$ cat config.mk
export PLATFORM = ihp-sg13g2
export DESIGN_NAME = fdtd_load_sequencer
export DESIGN_NICKNAME = d
export VERILOG_FILES = /design/src/rtl/fdtd_load_sequencer.sv
export SDC_FILE = /design/constraint.sdc
export NUM_CORES = 1
export LEC_CHECK = 0
export ABC_AREA = 1
export BUFFER_PORTS_ARGS = -buffer_cell sg13g2_buf_2
export CORE_MARGIN = 30
export CORE_UTILIZATION = 48
export CTS_BUF_LIST = sg13g2_buf_8
export DETAILED_ROUTE_END_ITERATION = 8
export PLACE_DENSITY_LB_ADDON = 0.25
export SYNTH_ARGS = -nofsm -noshare
export SYNTH_HDL_FRONTEND = slang
export SYNTH_SLANG_ARGS = --single-unit
$ cat constraint.sdc
create_clock -name clk -period 3.55 [get_ports clk]
set_clock_uncertainty 0.1 [all_clocks]
set_input_delay 0.1775 -clock clk [delete_from_list [all_inputs] [get_ports clk]]
set_output_delay 0.1775 -clock clk [all_outputs]
set_load 0.01 [all_outputs]
$ cat src/rtl/fdtd_load_sequencer.sv
// fdtd_load_sequencer: streams HPS initial conditions into the PE voltage
// memories (PE-major), pulses the PE reset, then runs the array until PE 0
// reports finishing_fdtd. Sole driver of the PE array's memory/compute lines.
module fdtd_load_sequencer #(
    parameter int Z_SIZE        = 110,
    parameter int R_SIZE        = 20,
    parameter int SETTLE_CYCLES = 4
) (
    input  logic        clk,
    input  logic        rst,
    input  logic        start,
    input  logic        abort,
    input  logic        in_valid,
    input  logic [26:0] in_data,
    output logic        in_ready,
    input  logic        finishing_fdtd,
    output logic        pe_rst,
    output logic [5:0]  target_pe,
    output logic [6:0]  addr,
    output logic [26:0] data,
    output logic        we,
    output logic        computing_on,
    output logic        busy,
    output logic        done,
    output logic [12:0] words_loaded
);

    localparam logic [2:0] S_IDLE   = 3'd0;
    localparam logic [2:0] S_LOAD   = 3'd1;
    localparam logic [2:0] S_SETTLE = 3'd2;
    localparam logic [2:0] S_PRST   = 3'd3;
    localparam logic [2:0] S_RUN    = 3'd4;
    localparam logic [2:0] S_DONE   = 3'd5;

    localparam int TOTAL = R_SIZE * Z_SIZE;
    // The 13-bit counter cannot represent 64*128; clamp the saturation point.
    localparam int SAT   = (TOTAL > 8191) ? 8191 : TOTAL;
    localparam int SW    = (SETTLE_CYCLES > 1) ? $clog2(SETTLE_CYCLES) : 1;

    logic [2:0]    state;
    logic [5:0]    wr_pe;
    logic [6:0]    wr_addr;
    logic [SW-1:0] settle_cnt;
    logic [1:0]    run_cnt;
    logic          accept;
    logic          last_word;

    assign in_ready  = (state == S_LOAD);
    assign accept    = in_valid && in_ready;
    assign last_word = (wr_pe == 6'(R_SIZE - 1)) && (wr_addr == 7'(Z_SIZE - 1));
    assign busy      = (state != S_IDLE) && (state != S_DONE);
    assign done      = (state == S_DONE);

    // Sequencer FSM, write pointer and registered PE-array outputs.
    // rst and abort share one clearing path; abort wins over start/accept.
    always_ff @(posedge clk) begin
        if (rst || abort) begin
            state        <= S_IDLE;
            wr_pe        <= '0;
            wr_addr      <= '0;
            settle_cnt   <= '0;
            run_cnt      <= '0;
            words_loaded <= '0;
            target_pe    <= '0;
            addr         <= '0;
            data         <= '0;
            we           <= 1'b0;
            pe_rst       <= 1'b0;
            computing_on <= 1'b0;
        end else begin
            we     <= 1'b0;
            pe_rst <= 1'b0;
            case (state)
                S_IDLE, S_DONE: begin
                    if (start) begin
                        state        <= S_LOAD;
                        wr_pe        <= '0;
                        wr_addr      <= '0;
                        words_loaded <= '0;
                        target_pe    <= '0;
                        addr         <= '0;
                    end
                end
                S_LOAD: begin
                    if (accept) begin
                        we        <= 1'b1;
                        data      <= in_data;
                        target_pe <= wr_pe;
                        addr      <= wr_addr;
                        if (words_loaded != 13'(SAT))
                            words_loaded <= words_loaded + 13'd1;
                        // Pointer parks on the final word so it stays valid after LOAD.
                        if (last_word) begin
                            state      <= S_SETTLE;
                            settle_cnt <= '0;
                        end else if (wr_addr == 7'(Z_SIZE - 1)) begin
                            wr_addr <= '0;
                            wr_pe   <= wr_pe + 6'd1;
                        end else begin
                            wr_addr <= wr_addr + 7'd1;
                        end
                    end
                end
                S_SETTLE: begin
                    if (settle_cnt == SW'(SETTLE_CYCLES - 1)) begin
                        state  <= S_PRST;
                        pe_rst <= 1'b1;
                    end else begin
                        settle_cnt <= settle_cnt + 1'b1;
                    end
                end
                S_PRST: begin
                    state        <= S_RUN;
                    computing_on <= 1'b1;
                    run_cnt      <= '0;
                    target_pe    <= '0;
                    addr         <= '0;
                    data         <= '0;
                end
                S_RUN: begin
                    // finishing_fdtd may be stale for two cycles after PE reset.
                    if (run_cnt != 2'd2) begin
                        run_cnt <= run_cnt + 2'd1;
                    end else if (finishing_fdtd) begin
                        computing_on <= 1'b0;
                        state        <= S_DONE;
                    end
                end
                default: state <= S_IDLE;
            endcase
        end
    end

endmodule

* After elaboration in Yosys (flattened, before gate mapping)
Index checks and enable logic that the tools add are counted.
** Storage, ports and cells
- Output and inout port bits :: 59
- Register bits after elaboration :: 76
- Input bits :: 33
- Word-level logic and storage cells :: 102
** Operators by class
- Equality and inequality tests :: 22
- Reduce and logical (&&, ||, !) cells :: 23
- Multiplexer cells :: 38
- $add $sub $neg :: 5
- Bitwise operators :: 2
** Operators with widths (count)
- case mux 27 bit (2 select lines) :: 1
- 2-to-1 mux 13 bit :: 3
- 2-to-1 mux 7 bit :: 5
- 2-to-1 mux 6 bit :: 5
- 2-to-1 mux 27 bit :: 1
- case mux 13 bit (2 select lines) :: 1
- case mux 7 bit (3 select lines) :: 1
- 2-to-1 mux 3 bit :: 6
- case mux 6 bit (3 select lines) :: 1
- inequality test 2 bit (second input constant) :: 8
- case mux 3 bit (5 select lines) :: 1
- case mux 7 bit (2 select lines) :: 1
- adder 13 x 1 -> 13 bit (second input constant) :: 1
- inequality test 13 x 12 -> 1 bit (second input constant) :: 1
- case mux 6 bit (2 select lines) :: 1
- AND reduction 4 bit :: 3
- 2-to-1 mux 2 bit :: 4
- inequality test 2 x 1 -> 1 bit (second input constant) :: 4
- case mux 2 bit (2 select lines) :: 2
- nonzero test 2 bit :: 4
- adder 7 x 1 -> 7 bit (second input constant) :: 1
- equality test 7 bit (second input constant) :: 1
- adder 6 x 1 -> 6 bit (second input constant) :: 1
- equality test 3 x 2 -> 1 bit (second input constant) :: 2
- 18 further kinds :: 31

* Logic depth before layout (Yosys ltp)
Gate-level depths: netlist of the first run.
- Depth in word-level cells :: 5
- Gate-level depth with buffers :: 11

* Worst setup path before layout of the first run
No wires, ideal clock.
- Path type :: reg-to-reg
- From :: reg state[2]
- To :: reg wr_pe[5]
- Data arrival time :: 1.095 ns
- Cell stages (with the launch flop) :: 10
- Setup time :: 0.118 ns
- Path slack :: 2.237 ns
- Cell sequence :: dfrbpq_1 -> nor2_2 -> nand2_2 -> inv_4 -> nand2_2 -> nand3_1 -> nor3_2 -> nand2_2 -> nor2_1 -> nor2b_1
** Between the ends
- Cells in the longest elaborated chain, start to end :: 4
- Elaborated cells between the ends (all ways) :: 12
- Classes of those cells :: 6 x eq/ne; 1 x mux; 5 x reduce/logical
** Ends and longest elaborated chain
- start: declaration :: RTL line 40 : logic [2:0] state;
- start signal: assignment :: RTL line 58 : state <= S_IDLE;
- start signal: assignment :: RTL line 76 : state <= S_LOAD;
- start signal: assignment :: RTL line 94 : state <= S_SETTLE;
- equality test 3 x 1 -> 1 bit * :: RTL line 48 : assign in_ready = (state == S_LOAD);
- named net in_ready :: RTL line 15 : output logic in_ready,
- logical AND 1 bit :: RTL line 49 : assign accept = in_valid && in_ready;
- inequality test 2 x 1 -> 1 bit (no source line)
- AND reduction 5 bit (no source line)
- end signal: assignment :: RTL line 98 : wr_pe <= wr_pe + 6'd1;
- end: declaration :: RTL line 41 : logic [5:0] wr_pe;
The timed path passes the listed nets; every way through them passes the cells marked *.
A chain may end at the register's enable or synchronous reset.

* Worst setup path in the final report of the first run
- From :: reg state[2]
- To :: reg words_loaded[8]
** Between the ends
- Cells in the longest elaborated chain, start to end :: 4
- Elaborated cells between the ends (all ways) :: 11
- Classes of those cells :: 5 x eq/ne; 1 x mux; 5 x reduce/logical
** Ends and longest elaborated chain
- equality test 3 bit (tied with other cells) :: RTL line 73 : case (state)
- OR reduction 2 bit or logical AND 1 bit (tied branches) :: RTL line 73, 49
- inequality test 2 bit (no source line) (tied with other cells)
- AND reduction 4 bit (no source line)
- end signal: assignment :: RTL line 91 : words_loaded <= words_loaded + 13'd1;
- end: declaration :: RTL line 25 : output logic [12:0] words_loaded
Parallel ways exist; a longest one is shown, timed or not.

==> results.md, run 1 <==
- Vias in the first global route: 3414
- Max-fanout violation count: 1
- Commonest non-fill, non-tap cell in the layout: buf_2
- Design area: 8539 µm²
- Num tapcells: 0
- First-pass GRT wire length: 21.79 mm
- NumNets Final: 670
- Setup_tns: 0 ns
- DR vias: 3340
- WL/cell: 22.01 µm
- Num Clock Sinks: 76
- Least-Margin Pin Slew: 0.3038 ns
- Share of cells above drive strength 1: 19.09%
- Pwr/cell area: 230.1 nW/µm²
- Dpl cells: 618
- Critical path's slowest cell: nand3_1
- Mean Syn Cell Area: 15.11 µm²
- Overall routed net length: 14.06 mm
- Max-Slew Margin vs Limit: 87.88%
- Final Hold Viols: 0
- Post_cts resized: 0
- CTS tree: built
- Via-to-Cell Ratio: 5.227
- Drt initial violations: 161
- Crit share post-route: 49.18%
- Port Buffer Count: 91
- Mapped cell area: 6681 µm²
- Slowest Stage Delay on Critical Path: 0.28 ns
- Fin crit period: 1.746 ns
- Crit path top cell by count: nand2_2
- Area growth syn-to-layout: 27.81%
- Tot GR Track Use: 6.107%
- DP Area: 8116 µm²
- Site Rows: 31
- Clock buffer depth: 2
- Sequential share of the synthesized area: 55.73%
- Largest cells by area after synthesis: dfrbpq_1 56%, nand3_1 6.7%, nand2_1 5.5%
- Filler cell count: 789
- Most frequent cells in the layout: 91 x buf_2, 76 x dfrbpq_1, 76 x tiehi, 71 x inv_1
- Largest net degree at the start of global routing: 17
- Failing checks: max-fanout violations
- Max Cap Viol: 0
- CP Data Arrival Time: 1.75 ns
- Detailed Routing Iterations Pass 1: 4
- Top FF cell, synth: dfrbpq_1
- Synth Instances: 442
- Cts hold-fix bufs: 0
- Total CTS buffers: 17
- Peak supply drop: 0.004499 V
- Core ar.: 13780 µm²
- Initial core utilization: 48.48%
- Die ar.: 31680 µm²
- IO Pins: 92
- # DRC: 0
- CP Class: reg2reg
- Clk Latency, worst-skew pair: 0.22 ns
- Initial antenna violation count: 0
- Slew Viols, Final: 0
- Gpl congestion: 0.5547
- Final setup violation count: 0
- Die Ht: 178.0 µm
- Fmax: 572.8 MHz
- Worst Path Required: 3.55 ns
- Yosys cell types: 28
- Die span in x: 178.0 µm
- CP startpoint kind: register
- Setup repair after global routing missed its margin: false
- Dominant cell type by area after synthesis: dfrbpq_1
- Non-Filler Instances: 639
- Setup crit end kind: register
- CP max FO: 8
- Hold Crit Class: in2reg
- Total gr overflow: 0
- Worst-path cell chain: nor2_2 > nand2_2 > inv_4 > nand2_2 > nand3_1 > nor2b_2 > buf_1 > nand2_1 > nor2_1 > nor3_1
- Detail Placement HPWL: 11.55 mm
- H-tree depth: 4
- Ant. Diodes: 0
- Clock Tree Root: buf_8
- Register clock-pin slew on the reported worst setup and hold paths: 0.03 ns
- Yosys top cell area share: 55.73%
- Remaining antenna violation count: 0
- Status: finished with violations
- #FFs+latches synth: 76
- Yosys warnings: 1
- Postcts setup bufs: 0
- Leak pwr: 0.3580 µW
-- power breakdown --
part | internal [µW] | switching, µW
Sequential | 1180 | 9.50
Clock | 351 | 223
Combinational | 60.1 | 142
-- layer usage --
layer | routed length (µm) | track usage [%] | up-vias
Metal1 | - | - | 1820
Metal2 | 7263 | 14.84 | 1453
Metal3 | 6414 | 10.06 | 67
Metal4 | 385 | 0.02835 | 0
Metal5 | 0 | 0 | -
-- cells by family after synthesis --
| group | count (synthesis) | synth area share (%) |
|---|---|---|
| DFF | 76 | 55.73 |
| buffers and inverters | 85 | 7.632 |
| other | 1 | 0.1086 |
| xor gates and xnor gates | 3 | 0.6519 |
| and+or+nand+nor | 197 | 24.66 |
| AOI/OAI and AO/OA | 80 | 11.21 |
-- flip-flops by register name, indices dropped and copies added (netlist names), 2 cells and up --
name and cells:
data 27, wr_addr 7, run_cnt 2, wr_pe 6, target_pe 6, settle_cnt 2
state 3, addr 7, words_loaded 13
-- synthesized netlist by cell type (2+ instances only) --
master and instances:
nor3_1 15, nor2b_1 7, nor4_1 2, xnor2_1 2
a22oi_1 13, nor2_1 51, buf_2 4, inv_2 3
a21oi_1 33, dfrbpq_1 76, nand3_1 49, nor2_2 4
nand4_1 6, nand2_1 51, buf_1 9, inv_1 67
nand2b_1 3, nand2_2 3, o21ai_1 34, inv_4 2
-- path summary, 6_finish.rpt --
| kind | from | endpoint | slack (ns) | depth (start not counted) |
|---|---|---|---|---|
| max reg2reg | state[2]$_SDFFE_PP0P_ | words_loaded[8]$_SDFFE_PP0P_ | 1.80 | 10 |
| max | state[2]$_SDFFE_PP0P_ | words_loaded[8]$_SDFFE_PP0P_ | 1.80 | 10 |
| min reg2reg | data[19]$_SDFFE_PP0P_ | data[19]$_SDFFE_PP0P_ | 0.19 | 2 |
| min | in_data[1] | data[1]$_SDFFE_PP0P_ | 0.02 | 3 |
-- stage by stage --
stage	hold slack, ns	utilization [%]	power, µW	worst slack, ns
floorplan	0.1701	-	1333	2.237
global placement	0.1813	58.89	1396	1.815
detailed placement	0.1887	58.89	1398	1.826
CTS	0.01155	61.96	1979	1.817
global route	0.01246	61.96	2034	1.651
finish	0.02300	61.96	1965	1.804
-- critical path: cells and delay by family (launching register included) --
family	cells	cell delay [ns]
buffers and inverters	2	0.27
flip-flops	1	0.25
AND/OR/NAND/NOR	8	1.01
-- final cells by class --
type,count,area (µm²),share of cell area [%]
sequential,76,3723,43.60
multi-input combinational,280,2440,28.58
timing repair buffer,114,992.5,11.62
tie,76,551.6,6.460
inverter,72,408.2,4.781
clock buffer,17,401.0,4.696
clock inverter,4,21.77,0.2550
(Power assumes the default switching activity.)
==> run 2, diff against run 1 <==
==> constraint.sdc (replaced) <==
create_clock -name clk -period 1.65 [get_ports clk]
set_clock_uncertainty 0.1 [all_clocks]
set_input_delay 0.0825 -clock clk [delete_from_list [all_inputs] [get_ports clk]]
set_output_delay 0.0825 -clock clk [all_outputs]
set_load 0.01 [all_outputs]
==> run 2 against run 1 <==
The flow still finishes with violations (max-fanout violations). Non-clock buffer count grew 38. Combinational power grew to 2.5 times the previous value. Via count grew 5.2%. Critical path type unchanged.
==> results.md, run 2 (synthesis results as in run 1) <==
- Peak supply drop: 0.02262 V (+400%)
- CP Data Arrival Time: 1.50 ns (-0.25 ns)
- CP Class: reg2reg
- IO Pins: 92 (unchanged)
- WL/cell: 22.25 µm (+1.1%)
- Total CTS buffers: 17 (unchanged)
- Gpl congestion: 0.5473 (-1.3%)
- Share of cells above drive strength 1: 18.61% (-0.48 points)
- Overall routed net length: 15.06 mm (+7.1%)
- Max Cap Viol: 0 (unchanged)
- Ant. Diodes: 0 (unchanged)
- # DRC: 0 (unchanged)
- Setup_tns: 0 ns (unchanged)
- Fin crit period: 1.511 ns (-0.2347 ns)
- Top reg by flops: data
- Detailed Routing Iterations Pass 1: 4 (unchanged)
- CTS tree: built
- Initial antenna violation count: 0 (unchanged)
- Initial core utilization: 48.48% (unchanged)
- Total gr overflow: 0 (unchanged)
- Metal4 Track Usage GR: 0% (-0.028 points)
- Clock Tree Root: buf_8
- Largest net degree at the start of global routing: 17 (unchanged)
- Fmax: 661.8 MHz (+16%)
- Via-to-Cell Ratio: 5.189 (-0.72%)
- Drt initial violations: 253 (+57%)
- Largest register FFs: 27 (unchanged)
- Pwr/cell area: 473.7 nW/µm² (+110%)
- Vias in the first global route: 3545 (+3.8%)
- DR vias: 3513 (+5.2%)
- CP max FO: 8 (unchanged)
- Least-Margin Pin Slew: 0.2680 ns (-0.03577 ns)
- Registers with the most flip-flops: data (27), words_loaded (13)
- Port Buffer Count: 91 (unchanged)
- CP startpoint kind: register
- Setup crit end kind: register
- Clk Latency, worst-skew pair: 0.22 ns (about the same)
- Metal2 usage: 16.41% (+1.6 points)
- First-pass GRT wire length: 23.21 mm (+6.5%)
- Leak pwr: 0.3416 µW (-4.6%)
- Die ar.: 31680 µm² (unchanged)
- Remaining antenna violation count: 0 (unchanged)
- Area growth syn-to-layout: 35.80%
- H-tree depth: 4 (unchanged)
- Most frequent cells in the layout: 94 x buf_2, 76 x dfrbpq_1, 76 x tiehi, 71 x inv_1
- Worst Path Required: 1.64 ns (-1.91 ns)
- Clock buffer depth: 2 (unchanged)
- Fin Hold WS: 0.05515 ns (+0.03215 ns)
- Detail Placement HPWL: 11.61 mm (+0.55%)
- Metal3 Track Usage GR: 10.26% (+0.20 points)
- NumNets Final: 708 (+5.7%)
- Final setup violation count: 0 (unchanged)
- Slew Viols, Final: 0 (unchanged)
- Num tapcells: 0 (unchanged)
- Die Ht: 178.0 µm (unchanged)
- Site Rows: 31 (unchanged)
- Commonest non-fill, non-tap cell in the layout: buf_2
- Final Hold Viols: 0 (unchanged)
- Max-fanout violation count: 1 (unchanged)
- Hold Crit Class: in2reg
- Num Clock Sinks: 76 (unchanged)
- Core ar.: 13780 µm² (unchanged)
- Tot GR Track Use: 6.503% (+0.40 points)
- Status: finished with violations
- Gr busiest metal: Metal2
- Crit share post-route: 91.58% (+42 points)
- Failing checks: max-fanout violations
- Register clock-pin slew on the reported worst setup and hold paths: 0.03 ns (about the same)
- Die span in x: 178.0 µm (unchanged)
- Max-Slew Margin vs Limit: 89.31% (+1.4 points)
==> run 2: cell count changes in the layout (fill, tap and decap cells not counted), sizes merged <==
cell,change
dlygate4sd3,+27
buf,+11
==> run 2: worst paths after layout <==
check	from	end	slack, ns	cells after the start
hold reg to reg	data[24]$_SDFFE_PP0P_	data[24]$_SDFFE_PP0P_	0.20	2
setup reg to reg	state[2]$_SDFFE_PP0P_	words_loaded[6]$_SDFFE_PP0P_	0.14	10
setup / recovery	state[2]$_SDFFE_PP0P_	words_loaded[6]$_SDFFE_PP0P_	0.14	10
hold / removal	abort	run_cnt[0]$_SDFFE_PP0P_	0.06	4
==> run 2: timing repair <==
| action | CTS | global route |
|---|---|---|
| setup endpoints to repair | 0 | 12 |
| hold buffers | 27 | 0 |
| endpoints found under the hold margin | 27 | 0 |
| setup buffers | 0 | 3 |
| resized for setup | 0 | 1 |
==> run 2: layout make-up <==
type / instances / area [µm²]
Clock buffer: 17 / 401.0
Clock inverter: 4 / 21.77
Fill cell: 713 / 4708
Inverter: 72 / 408.2
Multi-Input combinational cell: 280 / 2440
Sequential cell: 76 / 3723
Tie cell: 76 / 551.6
Timing Repair Buffer: 152 / 1526
==> run 2: layer usage <==
layer / wire length (µm) / part of all wire (%)
Metal4: 409 / 2.7
Metal2: 8033 / 53
Metal5: 0 / 0
Metal3: 6618 / 44
==> run 2: critical path, cell delays in order, from the launching register on <==
cell and delay, ns:
dfrbpq_1 0.24, nor2_2 0.08, nand2_2 0.09, inv_4 0.06, nand2_2 0.05, nand3_1 0.24
nor2b_2 0.15, buf_4 0.15, nand3_1 0.10, nand2_1 0.07, a21oi_1 0.05
==> run 2: where the power goes <==
group | switching [µW] | internal (µW)
Clock | 473 | 755
Sequential | 19.5 | 2540
Combinational | 321 | 190
Total | 813 | 3480
==> run 2: stage by stage <==
stage	utilization (%)	worst slack (ns)	total power [µW]	area, µm²	cells
finish	65.83	0.1389	4297	9072	677
global placement	59.39	0.1853	3018	8185	626
CTS	65.66	0.1229	4305	9048	674
global route	65.83	-0.0009460	4456	9072	677
detailed placement	59.39	0.1235	3025	8185	626
floorplan	-	0.3373	2867	7225	517
